**config.mk**
```make
export PLATFORM = ihp-sg13g2
export DESIGN_NAME = ex_stage
export DESIGN_NICKNAME = d
export VERILOG_FILES = /design/src/rtl/ex_stage.sv
export SDC_FILE = /design/constraint.sdc
export NUM_CORES = 2
export LEC_CHECK = 0
export BUFFER_PORTS_ARGS = -buffer_cell sg13g2_buf_2
export CAP_MARGIN = 10
export CORE_UTILIZATION = 70
export CTS_CLUSTER_DIAMETER = 30
export DETAILED_ROUTE_END_ITERATION = 12
export HOLD_SLACK_MARGIN = 0.05
export MAX_ROUTING_LAYER = Metal4
export PLACE_DENSITY_LB_ADDON = 0.3
export REMOVE_ABC_BUFFERS = 1
export SLEW_MARGIN = 20
export SYNTH_ARGS = -nofsm -noshare
export SYNTH_HDL_FRONTEND = slang
export SYNTH_SLANG_ARGS = --single-unit
export TNS_END_PERCENT = 5
```
**constraint.sdc**
```tcl
create_clock -name clk_i -period 9.31 [get_ports clk_i]
set_input_delay 0.4655 -clock clk_i [delete_from_list [all_inputs] [get_ports clk_i]]
set_output_delay 0.4655 -clock clk_i [all_outputs]
set_load 0.05 [all_outputs]
```
**src/rtl/ex_stage.sv**
```systemverilog
// ex_stage: execute stage of the 5-stage MIPS pipeline.
// Forwards operands, decodes ALU control, computes the ALU result and
// registers it with the EX/MEM control bundle. A mul occupies EX for
// MUL_CYCLES cycles and holds the upstream stages through stall_o.
// Optional feature macro: EX_FORWARD_EN (operand forwarding from EX/MEM
// and MEM/WB). Without it the ID/EX operands are used as-is.
module ex_stage #(
  parameter int MUL_CYCLES = 4
) (
  input  logic        clk_i,
  input  logic        rst_i,
  input  logic        RegDst_i,
  input  logic        ALUSrc_i,
  input  logic        MemRead_i,
  input  logic        MemWrite_i,
  input  logic        MemtoReg_i,
  input  logic        RegWrite_i,
  input  logic [1:0]  ALUOp_i,
  input  logic [31:0] RSdata_i,
  input  logic [31:0] RTdata_i,
  input  logic [31:0] immediate_i,
  input  logic [4:0]  RSaddr_i,
  input  logic [4:0]  RTaddr_i,
  input  logic [4:0]  RDaddr_i,
  input  logic        EXMEM_RegWrite_i,
  input  logic [4:0]  EXMEM_RDaddr_i,
  input  logic [31:0] EXMEM_data_i,
  input  logic        MEMWB_RegWrite_i,
  input  logic [4:0]  MEMWB_RDaddr_i,
  input  logic [31:0] MEMWB_data_i,
  output logic        stall_o,
  output logic        MemRead_o,
  output logic        MemWrite_o,
  output logic        MemtoReg_o,
  output logic        RegWrite_o,
  output logic [31:0] ALUresult_o,
  output logic [31:0] RTdata_o,
  output logic [4:0]  WBaddr_o
);

  typedef enum logic {IDLE = 1'b0, BUSY = 1'b1} state_t;

  localparam logic [5:0] F_ADD = 6'b100000;
  localparam logic [5:0] F_SUB = 6'b100010;
  localparam logic [5:0] F_AND = 6'b100100;
  localparam logic [5:0] F_OR  = 6'b100101;
  localparam logic [5:0] F_MUL = 6'b011000;

  // A single-cycle mul needs no sequencing at all.
  localparam logic       MUL_MULTI = (MUL_CYCLES > 1) ? 1'b1 : 1'b0;
  // Stall cycles after the first one; the IDLE cycle already counts as one.
  localparam logic [3:0] CNT_INIT  = (MUL_CYCLES > 1) ? 4'(MUL_CYCLES - 2) : 4'd0;

  state_t      state_r, state_n;
  logic [3:0]  cnt_r, cnt_n;
  logic [31:0] lat_a_r, lat_b_r, lat_rt_r;
  logic        load_lat_s;
  logic        stall_s;

  logic [31:0] op_a_s, fwd_rt_s, op_b_s, alu_res_s, mul_res_s;
  logic [5:0]  funct_s;
  logic        is_mul_s;
  logic [4:0]  wb_addr_s;

  logic        nxt_mem_read_s, nxt_mem_write_s, nxt_mem_to_reg_s, nxt_reg_write_s;
  logic [31:0] nxt_result_s, nxt_rt_s;
  logic [4:0]  nxt_wb_addr_s;

`ifdef EX_FORWARD_EN
  // Newest producer wins: EX/MEM before MEM/WB; register 0 is never forwarded.
  function automatic logic [31:0] fwd_sel(
    input logic [4:0]  addr,
    input logic [31:0] data,
    input logic        ex_we,
    input logic [4:0]  ex_rd,
    input logic [31:0] ex_data,
    input logic        wb_we,
    input logic [4:0]  wb_rd,
    input logic [31:0] wb_data
  );
    logic [31:0] sel;
    if (ex_we && (ex_rd != 5'd0) && (ex_rd == addr)) begin
      sel = ex_data;
    end else if (wb_we && (wb_rd != 5'd0) && (wb_rd == addr)) begin
      sel = wb_data;
    end else begin
      sel = data;
    end
    return sel;
  endfunction

  assign op_a_s   = fwd_sel(RSaddr_i, RSdata_i, EXMEM_RegWrite_i, EXMEM_RDaddr_i, EXMEM_data_i,
                            MEMWB_RegWrite_i, MEMWB_RDaddr_i, MEMWB_data_i);
  assign fwd_rt_s = fwd_sel(RTaddr_i, RTdata_i, EXMEM_RegWrite_i, EXMEM_RDaddr_i, EXMEM_data_i,
                            MEMWB_RegWrite_i, MEMWB_RDaddr_i, MEMWB_data_i);
`else
  // Dependencies are resolved elsewhere; forward-source ports are sunk here.
  logic unused_fwd_s;
  assign unused_fwd_s = ^{EXMEM_RegWrite_i, EXMEM_RDaddr_i, EXMEM_data_i,
                          MEMWB_RegWrite_i, MEMWB_RDaddr_i, MEMWB_data_i, RSaddr_i};
  assign op_a_s   = RSdata_i;
  assign fwd_rt_s = RTdata_i;
`endif

  assign op_b_s    = ALUSrc_i ? immediate_i : fwd_rt_s;
  assign funct_s   = immediate_i[5:0];
  assign is_mul_s  = (ALUOp_i == 2'b10) && (funct_s == F_MUL);
  assign wb_addr_s = RegDst_i ? RDaddr_i : RTaddr_i;
  assign mul_res_s = lat_a_r * lat_b_r;

  // Single-cycle ALU: op class decode, then funct decode for R-type.
  always_comb begin
    alu_res_s = 32'd0;
    case (ALUOp_i)
      2'b00:   alu_res_s = op_a_s + op_b_s;
      2'b01:   alu_res_s = op_a_s - op_b_s;
      2'b11:   alu_res_s = op_a_s & op_b_s;
      2'b10: begin
        case (funct_s)
          F_ADD:   alu_res_s = op_a_s + op_b_s;
          F_SUB:   alu_res_s = op_a_s - op_b_s;
          F_AND:   alu_res_s = op_a_s & op_b_s;
          F_OR:    alu_res_s = op_a_s | op_b_s;
          F_MUL:   alu_res_s = op_a_s * op_b_s;
          default: alu_res_s = 32'd0;
        endcase
      end
      default: alu_res_s = 32'd0;
    endcase
  end

  // Mul sequencer next state, stall request and next EX/MEM contents.
  always_comb begin
    state_n           = state_r;
    cnt_n             = cnt_r;
    stall_s           = 1'b0;
    load_lat_s        = 1'b0;
    nxt_mem_read_s    = MemRead_i;
    nxt_mem_write_s   = MemWrite_i;
    nxt_mem_to_reg_s  = MemtoReg_i;
    nxt_reg_write_s   = RegWrite_i;
    nxt_result_s      = alu_res_s;
    nxt_rt_s          = fwd_rt_s;
    nxt_wb_addr_s     = wb_addr_s;
    case (state_r)
      IDLE: begin
        if (is_mul_s && MUL_MULTI) begin
          stall_s          = 1'b1;
          load_lat_s       = 1'b1;
          cnt_n            = CNT_INIT;
          state_n          = BUSY;
          nxt_mem_read_s   = 1'b0;
          nxt_mem_write_s  = 1'b0;
          nxt_mem_to_reg_s = 1'b0;
          nxt_reg_write_s  = 1'b0;
          nxt_result_s     = 32'd0;
          nxt_rt_s         = 32'd0;
          nxt_wb_addr_s    = 5'd0;
        end else begin
          state_n = IDLE;
        end
      end
      BUSY: begin
        if (cnt_r != 4'd0) begin
          stall_s          = 1'b1;
          cnt_n            = cnt_r - 4'd1;
          nxt_mem_read_s   = 1'b0;
          nxt_mem_write_s  = 1'b0;
          nxt_mem_to_reg_s = 1'b0;
          nxt_reg_write_s  = 1'b0;
          nxt_result_s     = 32'd0;
          nxt_rt_s         = 32'd0;
          nxt_wb_addr_s    = 5'd0;
        end else begin
          // Final cycle: operands come from the latch, controls from ID/EX.
          state_n      = IDLE;
          nxt_result_s = mul_res_s;
          nxt_rt_s     = lat_rt_r;
        end
      end
      default: begin
        state_n          = IDLE;
        cnt_n            = 4'd0;
        nxt_mem_read_s   = 1'b0;
        nxt_mem_write_s  = 1'b0;
        nxt_mem_to_reg_s = 1'b0;
        nxt_reg_write_s  = 1'b0;
        nxt_result_s     = 32'd0;
        nxt_rt_s         = 32'd0;
        nxt_wb_addr_s    = 5'd0;
      end
    endcase
  end

  // No stall request while the stage is held in reset.
  assign stall_o = stall_s & rst_i;

  // Sequencer state and EX/MEM pipeline register.
  always_ff @(posedge clk_i) begin
    if (!rst_i) begin
      state_r     <= IDLE;
      cnt_r       <= 4'd0;
      MemRead_o   <= 1'b0;
      MemWrite_o  <= 1'b0;
      MemtoReg_o  <= 1'b0;
      RegWrite_o  <= 1'b0;
      ALUresult_o <= 32'd0;
      RTdata_o    <= 32'd0;
      WBaddr_o    <= 5'd0;
    end else begin
      state_r     <= state_n;
      cnt_r       <= cnt_n;
      MemRead_o   <= nxt_mem_read_s;
      MemWrite_o  <= nxt_mem_write_s;
      MemtoReg_o  <= nxt_mem_to_reg_s;
      RegWrite_o  <= nxt_reg_write_s;
      ALUresult_o <= nxt_result_s;
      RTdata_o    <= nxt_rt_s;
      WBaddr_o    <= nxt_wb_addr_s;
    end
  end

  // Capture mul operands at start, since forwarding sources move while stalled.
  always_ff @(posedge clk_i) begin
    if (!rst_i) begin
      lat_a_r  <= 32'd0;
      lat_b_r  <= 32'd0;
      lat_rt_r <= 32'd0;
    end else if (load_lat_s) begin
      lat_a_r  <= op_a_s;
      lat_b_r  <= op_b_s;
      lat_rt_r <= fwd_rt_s;
    end else begin
      lat_a_r  <= lat_a_r;
      lat_b_r  <= lat_b_r;
      lat_rt_r <= lat_rt_r;
    end
  end

endmodule

```
**ihp-sg13g2_excerpts/config.mk**
```make
# From ihp-sg13g2/config.mk (excerpt)
# The design's config.mk overrides what is set with ?=.
export DONT_USE_CELLS += \
sg13g2_lgcp_1 \
sg13g2_sighold \
sg13g2_slgcp_1 \
sg13g2_dfrbp_2
export IO_PLACER_V ?= Metal2
export IO_PLACER_H ?= Metal3
export MIN_ROUTING_LAYER    ?= Metal2
export MAX_ROUTING_LAYER    ?= Metal5
```
**ihp-sg13g2_excerpts/tech.lef**
```lef
# From ihp-sg13g2/lef/sg13g2_tech.lef (excerpt)
LAYER Metal2
  TYPE ROUTING ;
  DIRECTION VERTICAL ;
  PITCH 0.48 ;
  WIDTH 0.20 ;
END Metal2
LAYER Metal3
  TYPE ROUTING ;
  DIRECTION HORIZONTAL ;
  PITCH 0.42 ;
  WIDTH 0.20 ;
END Metal3
LAYER Metal4
  TYPE ROUTING ;
  DIRECTION VERTICAL ;
  PITCH 0.48 ;
  WIDTH 0.20 ;
END Metal4
LAYER Metal5
  TYPE ROUTING ;
  DIRECTION HORIZONTAL ;
  PITCH 0.42 ;
  WIDTH 0.20 ;
END Metal5
# From ihp-sg13g2/lef/sg13g2_stdcell.lef (excerpt)
SITE CoreSite
  CLASS CORE ;
  SIZE 0.48 BY 3.78 ;
END CoreSite
```
**ihp-sg13g2_excerpts/setRC.tcl**
```tcl
# From ihp-sg13g2/setRC.tcl (excerpt)
# Resistance in kohm and capacitance in pF, per um of wire. Final timing uses extracted values instead.
set_layer_rc -layer Metal2 -resistance 2.53519E-03 -capacitance 1.69121E-04
set_layer_rc -layer Metal3 -resistance 1.54329E-03 -capacitance 1.82832E-04
set_layer_rc -layer Metal4 -resistance 6.31424E-04 -capacitance 1.66454E-04
set_layer_rc -layer Metal5 -resistance 6.84051E-04 -capacitance 8.57431E-05
set_wire_rc -signal -resistance 2.07259E-03 -capacitance 1.73072E-04
set_wire_rc -clock -resistance 2.48603E-03 -capacitance 1.44812E-04
```
**ihp-sg13g2_excerpts/cells.lib**
```liberty
/* An excerpt, not the whole library; the values are those that the flow read. Cells: for some kinds
   of gate, the type with the most instances after synthesis. Some cells of the worst setup path
   after layout are included. Delay tables are given for some arcs of that path, cut to the rows and
   columns near its slews and loads. Of an arc's conditions, only those that set its delay on the
   path are kept. Everything else is left out. */
/* ihp-sg13g2/lib/sg13g2_stdcell_typ_1p20V_25C.lib */
library (sg13g2_stdcell_typ_1p20V_25C) {
  delay_model : table_lookup;
  capacitive_load_unit (1,pf);
  leakage_power_unit : "1pW";
  time_unit : "1ns";
  voltage_unit : "1V";
  input_threshold_pct_fall : 50;
  input_threshold_pct_rise : 50;
  nom_temperature : 25;
  nom_voltage : 1.2;
  output_threshold_pct_fall : 50;
  output_threshold_pct_rise : 50;
  slew_lower_threshold_pct_fall : 20;
  slew_lower_threshold_pct_rise : 20;
  slew_upper_threshold_pct_fall : 80;
  slew_upper_threshold_pct_rise : 80;
  operating_conditions (sg13g2_stdcell_typ_1p20V_25C) {
    process : 1;
    temperature : 25;
    voltage : 1.2;
  }
  lu_table_template (TIMING_DELAY_7x7ds1) {
    variable_1 : input_net_transition;
    variable_2 : total_output_net_capacitance;
  }
  cell (sg13g2_a21oi_1) {
    area : 9.072;
    cell_leakage_power : 114.477;
    pin (Y) {
      direction : "output";
      function : "!((A1*A2)+B1)";
      max_capacitance : 0.3;
    }
    pin (A1) {
      direction : "input";
      capacitance : 0.00301392;
      rise_capacitance : 0.00298592;
      fall_capacitance : 0.00304192;
    }
    pin (A2) {
      direction : "input";
      capacitance : 0.00304949;
      rise_capacitance : 0.00309582;
      fall_capacitance : 0.00300316;
    }
    pin (B1) {
      direction : "input";
      capacitance : 0.00287829;
      rise_capacitance : 0.0029488;
      fall_capacitance : 0.00280779;
    }
  }
  cell (sg13g2_a22oi_1) {
    area : 10.8486;
    pin (Y) {
      direction : "output";
      function : "!((A1*A2)+(B1*B2))";
      max_capacitance : 0.3;
      timing () {
        related_pin : "B1";
        timing_sense : negative_unate;
        timing_type : combinational;
        when : "(A1 * !A2)";
        cell_fall (TIMING_DELAY_7x7ds1) {
          index_1 ("0.0186, 0.0966");
          index_2 ("0.001, 0.0234");
          values ( \
            "0.0392895, 0.132523", \
            "0.0650739, 0.169775" \
          );
        }
      }
    }
    pin (A1) {
      direction : "input";
      capacitance : 0.00310361;
      rise_capacitance : 0.00308057;
      fall_capacitance : 0.00312665;
    }
    pin (A2) {
      direction : "input";
      capacitance : 0.00309569;
      rise_capacitance : 0.00314706;
      fall_capacitance : 0.00304433;
    }
    pin (B1) {
      direction : "input";
      capacitance : 0.00303787;
      rise_capacitance : 0.00317505;
      fall_capacitance : 0.0029007;
    }
    pin (B2) {
      direction : "input";
      capacitance : 0.00301539;
      rise_capacitance : 0.00307879;
      fall_capacitance : 0.002952;
    }
  }
  cell (sg13g2_buf_1) {
    area : 7.2576;
    pin (X) {
      direction : "output";
      function : "A";
      max_capacitance : 0.3;
      timing () {
        related_pin : "A";
        timing_sense : positive_unate;
        timing_type : combinational;
        cell_rise (TIMING_DELAY_7x7ds1) {
          index_1 ("0.0966, 0.174");
          index_2 ("0.0234, 0.039, 0.0648");
          values ( \
            "0.149228, 0.192875, 0.26469", \
            "0.170779, 0.214343, 0.286279" \
          );
        }
      }
    }
    pin (A) {
      direction : "input";
      capacitance : 0.00226339;
      rise_capacitance : 0.00229273;
      fall_capacitance : 0.00223405;
    }
  }
  cell (sg13g2_nand2_1) {
    area : 7.2576;
    cell_leakage_power : 81.2456;
    pin (Y) {
      direction : "output";
      function : "!(A*B)";
      max_capacitance : 0.3;
    }
    pin (A) {
      direction : "input";
      capacitance : 0.00288593;
      rise_capacitance : 0.00292764;
      fall_capacitance : 0.00284422;
    }
    pin (B) {
      direction : "input";
      capacitance : 0.00297812;
      rise_capacitance : 0.00309603;
      fall_capacitance : 0.0028602;
    }
  }
  cell (sg13g2_nand3_1) {
    area : 9.072;
    pin (Y) {
      direction : "output";
      function : "!(A*B*C)";
      max_capacitance : 0.3;
      timing () {
        related_pin : "C";
        timing_sense : negative_unate;
        timing_type : combinational;
        cell_rise (TIMING_DELAY_7x7ds1) {
          index_1 ("0.0966, 0.174");
          index_2 ("0.001, 0.0234");
          values ( \
            "0.0617536, 0.139592", \
            "0.0792797, 0.175198" \
          );
        }
      }
    }
    pin (A) {
      direction : "input";
      capacitance : 0.00287977;
      rise_capacitance : 0.00291574;
      fall_capacitance : 0.0028438;
    }
    pin (B) {
      direction : "input";
      capacitance : 0.00300949;
      rise_capacitance : 0.00311491;
      fall_capacitance : 0.00290407;
    }
    pin (C) {
      direction : "input";
      capacitance : 0.00297917;
      rise_capacitance : 0.00310025;
      fall_capacitance : 0.00285809;
    }
  }
  cell (sg13g2_nor2_1) {
    area : 7.2576;
    cell_leakage_power : 82.9235;
    pin (Y) {
      direction : "output";
      function : "!(A+B)";
      max_capacitance : 0.3;
    }
    pin (A) {
      direction : "input";
      capacitance : 0.00304068;
      rise_capacitance : 0.00301218;
      fall_capacitance : 0.00306918;
    }
    pin (B) {
      direction : "input";
      capacitance : 0.00291906;
      rise_capacitance : 0.00299277;
      fall_capacitance : 0.00284534;
    }
  }
  cell (sg13g2_o21ai_1) {
    area : 9.072;
    cell_leakage_power : 126.64;
    pin (Y) {
      direction : "output";
      function : "!((A1+A2)*B1)";
      max_capacitance : 0.3;
      timing () {
        related_pin : "A1";
        timing_sense : negative_unate;
        timing_type : combinational;
        cell_rise (TIMING_DELAY_7x7ds1) {
          index_1 ("0.0186, 0.0966, 0.174");
          index_2 ("0.001, 0.0234, 0.039");
          values ( \
            "0.0668415, 0.223627, 0.330984", \
            "0.0953483, 0.256032, 0.363672", \
            "0.113884, 0.283765, 0.391799" \
          );
        }
      }
    }
    pin (A1) {
      direction : "input";
      capacitance : 0.00337155;
      rise_capacitance : 0.00346418;
      fall_capacitance : 0.00327892;
    }
    pin (A2) {
      direction : "input";
      capacitance : 0.0033406;
      rise_capacitance : 0.00352754;
      fall_capacitance : 0.00315366;
    }
    pin (B1) {
      direction : "input";
      capacitance : 0.00320963;
      rise_capacitance : 0.00329962;
      fall_capacitance : 0.00311964;
    }
  }
  cell (sg13g2_or4_1) {
    area : 14.5152;
    pin (X) {
      direction : "output";
      function : "(A+B+C+D)";
      max_capacitance : 0.3;
      timing () {
        related_pin : "A";
        timing_sense : positive_unate;
        timing_type : combinational;
        cell_fall (TIMING_DELAY_7x7ds1) {
          index_1 ("0.0966, 0.174, 0.3294");
          index_2 ("0.001, 0.0234, 0.039");
          values ( \
            "0.21251, 0.299456, 0.341238", \
            "0.231399, 0.318971, 0.360401", \
            "0.259576, 0.349301, 0.391453" \
          );
        }
      }
    }
    pin (A) {
      direction : "input";
      capacitance : 0.00258785;
      rise_capacitance : 0.00260102;
      fall_capacitance : 0.00257468;
    }
    pin (B) {
      direction : "input";
      capacitance : 0.00249715;
      rise_capacitance : 0.00253225;
      fall_capacitance : 0.00246206;
    }
    pin (C) {
      direction : "input";
      capacitance : 0.00246439;
      rise_capacitance : 0.00251537;
      fall_capacitance : 0.00241342;
    }
    pin (D) {
      direction : "input";
      capacitance : 0.00238229;
      rise_capacitance : 0.00248657;
      fall_capacitance : 0.00227801;
    }
  }
  cell (sg13g2_xnor2_1) {
    area : 14.5152;
    cell_leakage_power : 194.767;
    pin (Y) {
      direction : "output";
      function : "!(A^B)";
      max_capacitance : 0.3;
      timing () {
        related_pin : "A";
        timing_sense : positive_unate;
        timing_type : combinational;
        when : "B";
        cell_fall (TIMING_DELAY_7x7ds1) {
          index_1 ("0.0966, 0.174, 0.3294");
          index_2 ("0.001, 0.0234");
          values ( \
            "0.106734, 0.203694", \
            "0.130174, 0.227612", \
            "0.163839, 0.262362" \
          );
        }
      }
    }
    pin (A) {
      direction : "input";
      capacitance : 0.00562179;
      rise_capacitance : 0.00565498;
      fall_capacitance : 0.0055886;
    }
    pin (B) {
      direction : "input";
      capacitance : 0.00508831;
      rise_capacitance : 0.00510961;
      fall_capacitance : 0.00506701;
    }
  }
}
```
After elaboration in Yosys (flattened, before gate mapping):

Index checks and enable logic that the tools add are counted.

* bits in registers: 174
* input bits: 197
* output and inout bits: 74

* add/subtract/negate cells: 3
* $mul: 2
* equality and inequality tests: 10
* mux-type cells: 32
* bitwise logic cells: 4
* reduce and logical (&&, ||, !) cells: 4

Operators by type and width (count)
* 2-to-1 mux 32 bit: 5
* one-hot mux 32 bit (5 select lines): 1
* one-hot mux 32 bit (2 select lines): 2
* one-hot mux 32 bit (4 select lines): 1
* multiplier 32 x 32 -> 32 bit: 2
* adder 32 bit: 1
* AND 32 bit: 1
* OR 32 bit: 1
* subtractor 32 bit: 1
* equality test 6 bit, second input constant: 4
* 2-to-1 mux 5 bit: 3
* 2-to-1 mux 1 bit: 11
* one-hot mux 1 bit (2 select lines): 5
* one-hot mux 5 bit (2 select lines): 1
* 2-to-1 mux 4 bit: 2
* one-hot mux 4 bit (2 select lines): 1
* equality test 6 x 5 -> 1 bit, second input constant: 1
* equality test 2 bit, second input constant: 2
* nonzero test 4 bit: 1
* subtractor 4 x 1 -> 4 bit, second input constant: 1
* equality test 2 x 1 -> 1 bit, second input constant: 1
* logical NOT 2 bit: 1
* != test 2 x 1 -> 1 bit, second input constant: 1
* != test 2 bit, second input constant: 1
* 4 further kinds: 4

Logic depth before layout (Yosys ltp):

* depth in word-level cells: 6
* depth in mapped cells: 35
* mapped depth without buffers: 26

Worst setup path before layout:

OpenSTA, ideal clock, no wires.

* path kind: reg2reg
* start: reg lat_a_r[7]
* end: reg ALUresult_o[31]
* library setup time: 0.123 ns
* arrival: 3.730 ns
* path slack: 5.457 ns
* cell stages (with the launch flop): 32
* buffers on the path: 5
* cell sequence: dfrbpq_1 -> buf_16 -> buf_16 -> buf_8 -> nand4_1 -> o21ai_1 -> xnor2_1 -> xnor2_1 -> xnor2_1 -> mux2_1 -> nor4_2 -> or2_1 -> a21o_1 -> buf_4 -> nand3_1 -> buf_8 -> xnor2_1 -> xnor2_1 -> a221oi_1 -> o21ai_1 -> o21ai_1 -> a22oi_1 -> o21ai_1 -> a221oi_1 -> o21ai_1 -> a21oi_2 -> o21ai_1 -> a21o_1 -> o21ai_1 -> a21oi_2 -> xnor2_1 -> o21ai_1

* longest elaborated chain between the ends: 3

RTL lines
* start, declared: line 56 `logic [31:0] lat_a_r, lat_b_r, lat_rt_r;`
* start signal, assigned: line 230 `lat_a_r <= op_a_s;`
* start signal, assigned: line 234 `lat_a_r <= lat_a_r;`
* multiplier 32 x 32 -> 32 bit: line 109 `assign mul_res_s = lat_a_r * lat_b_r;`
* 2-to-1 mux 32 bit: line 164 `if (cnt_r != 4'd0) begin`
* one-hot mux 32 bit (2 select lines): line 145 `case (state_r)`
* end signal, assigned: line 217 `ALUresult_o <= nxt_result_s;`
* end, declared: line 36 `output logic [31:0] ALUresult_o,`

Every way passes these cells.
A chain may end at the register's enable or synchronous reset.

Worst setup path after layout:

* start: reg lat_b_r[3]
* end: reg ALUresult_o[30]

* longest elaborated chain between the ends: 3

RTL lines
* start, declared: line 56
* start signal, assigned: line 231 `lat_b_r <= op_b_s;`
* start signal, assigned: line 235 `lat_b_r <= lat_b_r;`
* multiplier 32 x 32 -> 32 bit: line 109
* 2-to-1 mux 32 bit: line 164
* one-hot mux 32 bit (2 select lines): line 145

Every way passes these cells.

The excerpt's cells in the synthesized netlist:

Instances and area
* nand2_1: count 889, total area 6452.0 sq um
* xnor2_1: count 754, total area 10944.5 sq um
* nor2_1: count 446, total area 3236.9 sq um
* o21ai_1: count 439, total area 3982.6 sq um
* a21oi_1: count 373, total area 3383.9 sq um
* buf_1: count 297, total area 2155.5 sq um
* a22oi_1: count 175, total area 1898.5 sq um
* nand3_1: count 61, total area 553.4 sq um
* or4_1: count 5, total area 72.6 sq um
* other types (33): count 1626, total area 25708.2 sq um
* total: count 5065, total area 58388.0 sq um

Cell delays on the worst setup path of the routed design:

Loads are pin plus wire capacitance. Wire resistance can move a delay away from a plain table lookup.

* path kind: reg2reg
* launch clock arrival: 0.3074 ns

Arcs
* dfrbpq_1: arc CLK to Q, edges rise to rise, input wire delay 0.0000 ns, input transition 0.0208 ns, fanout 5, load capacitance 0.0300 pF, cell delay 0.2402 ns
* buf_1: arc A to X, edges rise to rise, input wire delay 0.0013 ns, input transition 0.1273 ns, fanout 7, load capacitance 0.0286 pF, cell delay 0.1720 ns
* buf_1: arc A to X, edges rise to rise, input wire delay 0.0006 ns, input transition 0.1228 ns, fanout 6, load capacitance 0.0273 pF, cell delay 0.1672 ns
* buf_1: arc A to X, edges rise to rise, input wire delay 0.0002 ns, input transition 0.1174 ns, fanout 8, load capacitance 0.0352 pF, cell delay 0.1874 ns
* buf_1: arc A to X, edges rise to rise, input wire delay 0.0008 ns, input transition 0.1490 ns, fanout 6, load capacitance 0.0324 pF, cell delay 0.1887 ns
* buf_1: arc A to X, edges rise to rise, input wire delay 0.0007 ns, input transition 0.1383 ns, fanout 8, load capacitance 0.0378 pF, cell delay 0.2008 ns
* buf_1: arc A to X, edges rise to rise, input wire delay 0.0006 ns, input transition 0.1598 ns, fanout 8, load capacitance 0.0373 pF, cell delay 0.2050 ns
* nand2_1: arc A to Y, edges rise to fall, input wire delay 0.0002 ns, input transition 0.1576 ns, fanout 1, load capacitance 0.0069 pF, cell delay 0.0976 ns
* xor2_1: arc A to X, edges fall to fall, input wire delay 0.0000 ns, input transition 0.0722 ns, fanout 1, load capacitance 0.0070 pF, cell delay 0.1241 ns
* xnor2_1: arc B to Y, edges fall to rise, input wire delay 0.0000 ns, input transition 0.0672 ns, fanout 3, load capacitance 0.0140 pF, cell delay 0.1450 ns
* xnor2_1: arc A to Y, edges rise to rise, input wire delay 0.0001 ns, input transition 0.1456 ns, fanout 3, load capacitance 0.0140 pF, cell delay 0.1760 ns
* xnor2_1: arc A to Y, edges rise to rise, input wire delay 0.0002 ns, input transition 0.1479 ns, fanout 1, load capacitance 0.0084 pF, cell delay 0.1409 ns
* [... 8 more ...]
* or4_1: arc A to X, edges fall to fall, input wire delay 0.0001 ns, input transition 0.0992 ns, fanout 3, load capacitance 0.0197 pF, cell delay 0.2855 ns
* nand3_1: arc C to Y, edges fall to rise, input wire delay 0.0004 ns, input transition 0.0989 ns, fanout 1, load capacitance 0.0039 pF, cell delay 0.0724 ns
* a22oi_1: arc B1 to Y, edges rise to fall, input wire delay 0.0000 ns, input transition 0.0506 ns, fanout 2, load capacitance 0.0156 pF, cell delay 0.1134 ns
* o21ai_1: arc A1 to Y, edges fall to rise, input wire delay 0.0004 ns, input transition 0.1459 ns, fanout 2, load capacitance 0.0210 pF, cell delay 0.2557 ns
* a221oi_1: arc B1 to Y, edges rise to fall, input wire delay 0.0009 ns, input transition 0.2392 ns, fanout 2, load capacitance 0.0105 pF, cell delay 0.1668 ns
* o21ai_1: arc A2 to Y, edges fall to rise, input wire delay 0.0002 ns, input transition 0.1306 ns, fanout 3, load capacitance 0.0387 pF, cell delay 0.3719 ns
* a21oi_2: arc A1 to Y, edges rise to fall, input wire delay 0.0026 ns, input transition 0.4029 ns, fanout 1, load capacitance 0.0050 pF, cell delay 0.1272 ns
* o21ai_1: arc A2 to Y, edges fall to rise, input wire delay 0.0000 ns, input transition 0.0904 ns, fanout 3, load capacitance 0.0153 pF, cell delay 0.1899 ns
* a21o_1: arc A2 to X, edges rise to rise, input wire delay 0.0002 ns, input transition 0.1832 ns, fanout 1, load capacitance 0.0041 pF, cell delay 0.1544 ns
* o21ai_1: arc B1 to Y, edges rise to fall, input wire delay 0.0000 ns, input transition 0.0354 ns, fanout 2, load capacitance 0.0156 pF, cell delay 0.0995 ns
* xnor2_1: arc A to Y, edges fall to fall, input wire delay 0.0002 ns, input transition 0.1194 ns, fanout 1, load capacitance 0.0092 pF, cell delay 0.1489 ns
* o21ai_1: arc A2 to Y, edges fall to rise, input wire delay 0.0002 ns, input transition 0.0857 ns, fanout 1, load capacitance 0.0051 pF, cell delay 0.1138 ns

* arrival: 5.8910 ns
* data required time: 9.4712 ns
* path slack: 3.5802 ns

==> flow_results.org <==
** STA
- Number of max-fanout violations in the final report :: 1
- The number of max-slew violations in the final report came to 0.
- Across the routed clock network, the largest skew measured is 0.0308 ns.
- Transition time at the pin with the least slew margin :: 0.456 ns
- In the final timing run, aggregate negative setup slack is 0 ns.
- Setup repair after global routing left no endpoint under its margin.
- In the finished design, the share of the clock period the worst path needs comes to 61.5%.
- Subtracting the final worst setup slack from the clock period gives 5.73 ns.
- F_max :: 0.175 GHz
- The total count of hold-check failures in the final report was 0.
- Headroom to the max-slew limit came out at 81.8%.
- Setup violations remaining at the end of the flow were counted as 0.

** Drt
- The first routing iteration left 2608 violations.
- For this run, the detailed router's first-pass iteration total came to 5.
- Post-detailed-route wirelength per cell :: 25.3 µm
- In this run the remaining antenna-violating nets after routing total 0.
- Via count normalized by instance count :: 6.44
- Post-route DRC violation count :: 0
- Total number of vias :: 34400
- For this block, the routed nets add up to 135000 µm of wire.

** Synthesis
- The mapped netlist covers 0.0584 mm².
- Cell types with the largest area share after synthesis :: sg13g2_xnor2_1, sg13g2_dfrbpq_1, sg13g2_nand2_1
- For this run, the leading register cell type out of synthesis is sg13g2_dfrbpq_1.
- Summing the sequential cell areas from Yosys gives 14.6% of the chip area.
- Yosys top cell by area :: sg13g2_xnor2_1
- Flops & latches, synth :: 174
- For this run, the number of Yosys warnings is 1.
- The synthesized netlist contains 42 unique library cells.
- The cell count after synthesis came out at 5065.
- Of the post-synthesis cell area, the dominant cell type holds 18.7%.
- Averaged over all synthesized cells, the footprint is 11.5 µm².

** Floorplanning
- Tap Count :: 0
- Core area :: 0.0829 mm²
- In this run the core area contains 76 standard-cell rows.
- Pin placement for this block handled 271 I/O pins.
- Die boundary height :: 324 µm
- Once the floorplan was initialized, standard cells occupied 70.5% of the core.
- DIE WIDTH :: 324 µm
- Die area :: 0.105 mm²

** Clock tree
- H-tree level count :: 5
- Once the clock tree was built, the setup fixing pass inserted 0 buffers.
- Number of clock sinks :: 174
- Buffers inserted during clock tree synthesis total 49.
- TritonCTS built the clock tree.
- Clock-pin slew was measured on the worst setup and hold paths at 0.02 ns.
- Number of buffers between clock root and the deepest sink :: 3
- Number of instances resized during post-cts repair :: 0
- Hold_buf cts :: 0
- Root buffer selected by CTS :: sg13g2_buf_16
- Worst-Skew Late Latency :: 0.32 ns

** Global routing
- The first global-routing pass estimated 208000 µm of wire.
- Initial antenna violation count :: 0
- The via count of the first global-routing pass is 31900.
- Entering global routing, the biggest net connects 17 pins.
- The total overflow left after global routing is 0.
- Global routing used 22.7% of the available tracks across all layers.

** Finish
- Fin nets :: 5531
- Antenna cells :: 0
- The library cells used most frequently in the layout, excluding fill and tap cells, are sg13g2_nand2_1, sg13g2_xnor2_1, sg13g2_nor2_1.
- Area growth from synthesis to final layout :: 4.09%
- Leaving out fill and tap cells, the most frequent cell in the layout is sg13g2_nand2_1.
- Fill cells in the final layout number 4102.
- The finished layout holds 5346 standard cells, fillers aside.
- Cells with a size suffix above 1 make up 4.98% of the layout.

** Critical path
- Largest stage delay on the critical path :: 0.37 ns
- Counting cells, the worst reg-to-reg path comes to 31.
- Critical-path cell with the highest stage delay :: sg13g2_o21ai_1
- The worst setup path is of the flop to flop kind.
- Crit path buf inv count :: 6
- Element type at the critical path end :: flop
- Counting stages on the worst path, the most repeated cell is sg13g2_o21ai_1.
- Data arrives at the worst endpoint at 5.89 ns.
- Critical Path Fanout Max :: 8
- The kind of cell with the highest combined delay along the critical path is compound AO/OA/AOI/OAI gates.
- Critical path depth in cells :: 31
- Nature of the critical path startpoint :: flop
- Data on the critical path is required at its endpoint by 9.47 ns.

** Power
- Total net switching power :: 531 µW
- Clock network fraction of total power :: 44.2%
- Static leakage power :: 1.68 µW
- VDD sags by at most 0.00161 V.
- Fraction of power spent switching nets :: 21.7%
- The share of total power dissipated in sequential elements is 42.7%.
- Internal power comes to 1920 µW.
- Per report_power, the combinational group accounts for 13.1% of the total.
- Power per cell area :: 40.3 mW/mm²

** Outcome
- Result of the run :: finished, violations left
- The checks that failed: fanout limit.

** Run
- Reported max-cap violation count :: 0

** Placement
- Sum of net half-perimeters after detailed placement :: 110000 µm
- IO buf count :: 189
- At the end of routability-driven placement, the weighted congestion stood at 0.723.
- Dpl cells :: 5283

** Worst hold path
- Hold path cells :: 2
- Worst min-delay path class :: input port to flop
==> cell usage after synthesis, drive strengths merged (5+ instances only) <==
cell type and instances:
o21ai 439, nand2b 157, nand3b 6, or2 113, and4 14, a21oi 377
nor2 448, and3 20, and2 132, mux2 45, nor2b 75, nor4 14
or4 5, nand4 91, nand2 896, nand3 61, a21o 96, or3 22
xnor2 754, nor3 57, a221oi 56, a22oi 175, xor2 242, inv 105
dfrbpq 174, buf 490
==> state kept, by name, summed over array words and instances (netlist names) <==
name / flops
lat_a_r: 32
MemtoReg_o: 1
ALUresult_o: 32
MemWrite_o: 1
MemRead_o: 1
WBaddr_o: 5
lat_rt_r: 32
RTdata_o: 32
lat_b_r: 32
state_r: 1
cnt_r: 4
RegWrite_o: 1
==> routing by layer <==
metal / GRT usage [%] / routed length, µm / vias up
Metal2: 40.4 / 64500 / 15500
Metal5: - / 0 / -
Metal4: 1.09 / 12600 / 0
Metal3: 25.7 / 58300 / 1796
Metal1: - / - / 17100
==> per-stage QoR <==
| stage | hold slack, ns | worst slack (ns) | utilization, % | area [µm²] | power [µW] |
|---|---|---|---|---|---|
| after CTS | 0.226 | 3.56 | 73.3 | 60800 | 2440 |
| after floorplan | 0.264 | 4.49 | - | 54300 | 1260 |
| after detailed placement | 0.291 | 3.62 | 70.6 | 58500 | 1360 |
| after global routing | 0.199 | 2.90 | 73.3 | 60800 | 2510 |
| after global placement | 0.278 | 3.68 | 70.6 | 58500 | 1360 |
| final | 0.302 | 3.58 | 73.3 | 60800 | 2450 |
==> cells by family after synthesis <==
| kind of cell | synth area share, % |
|---|---|
| AOI/OAI and AO/OA | 19.5 |
| xor gates and xnor gates | 24.8 |
| buffers and inverters | 10.2 |
| DFF | 14.6 |
| muxes | 1.40 |
| other | 0.0124 |
| and+or+nand+nor | 29.6 |
==> power groups by stage <==
stage          Clock [µW]  Sequential (µW)  Combinational [µW]
2_1_floorplan           0             1090                 164
3_3_place_gp            0             1050                 304
3_5_place_dp            0             1050                 309
4_1_cts              1080             1050                 313
5_1_grt              1120             1050                 345
6_report             1080             1050                 320
==> worst reg2reg max path, delay by kind of cell, from the launching register on <==
family	cells	stage delay (ns)
xor gates and xnor gates	6	0.93
buffers and inverters	6	1.13
AOI/OAI and AO/OA	14	2.33
DFF	1	0.24
and+or+nand+nor	5	0.96
==> path summary, 6_finish.rpt <==
kind / from / to / slack [ns]
max reg2reg: lat_b_r[3] / ALUresult_o[30] / 3.58
min: RegWrite_i / RegWrite_o / 0.30
max: lat_b_r[3] / ALUresult_o[30] / 3.58
min reg2reg: lat_rt_r[7] / RTdata_o[7] / 0.31
==> layout make-up <==
type	instances	area [µm²]	area share, %
flip-flops and latches	174	8520	14.0
clock buffers	49	2220	3.66
clock inverters	14	76.2	0.125
repair buffers	535	4230	6.95
inverters	105	573	0.943
multi-input cells	4295	43900	72.2
tie cells	174	1260	2.08
No activity file was read; power rests on OpenSTA's default activity.
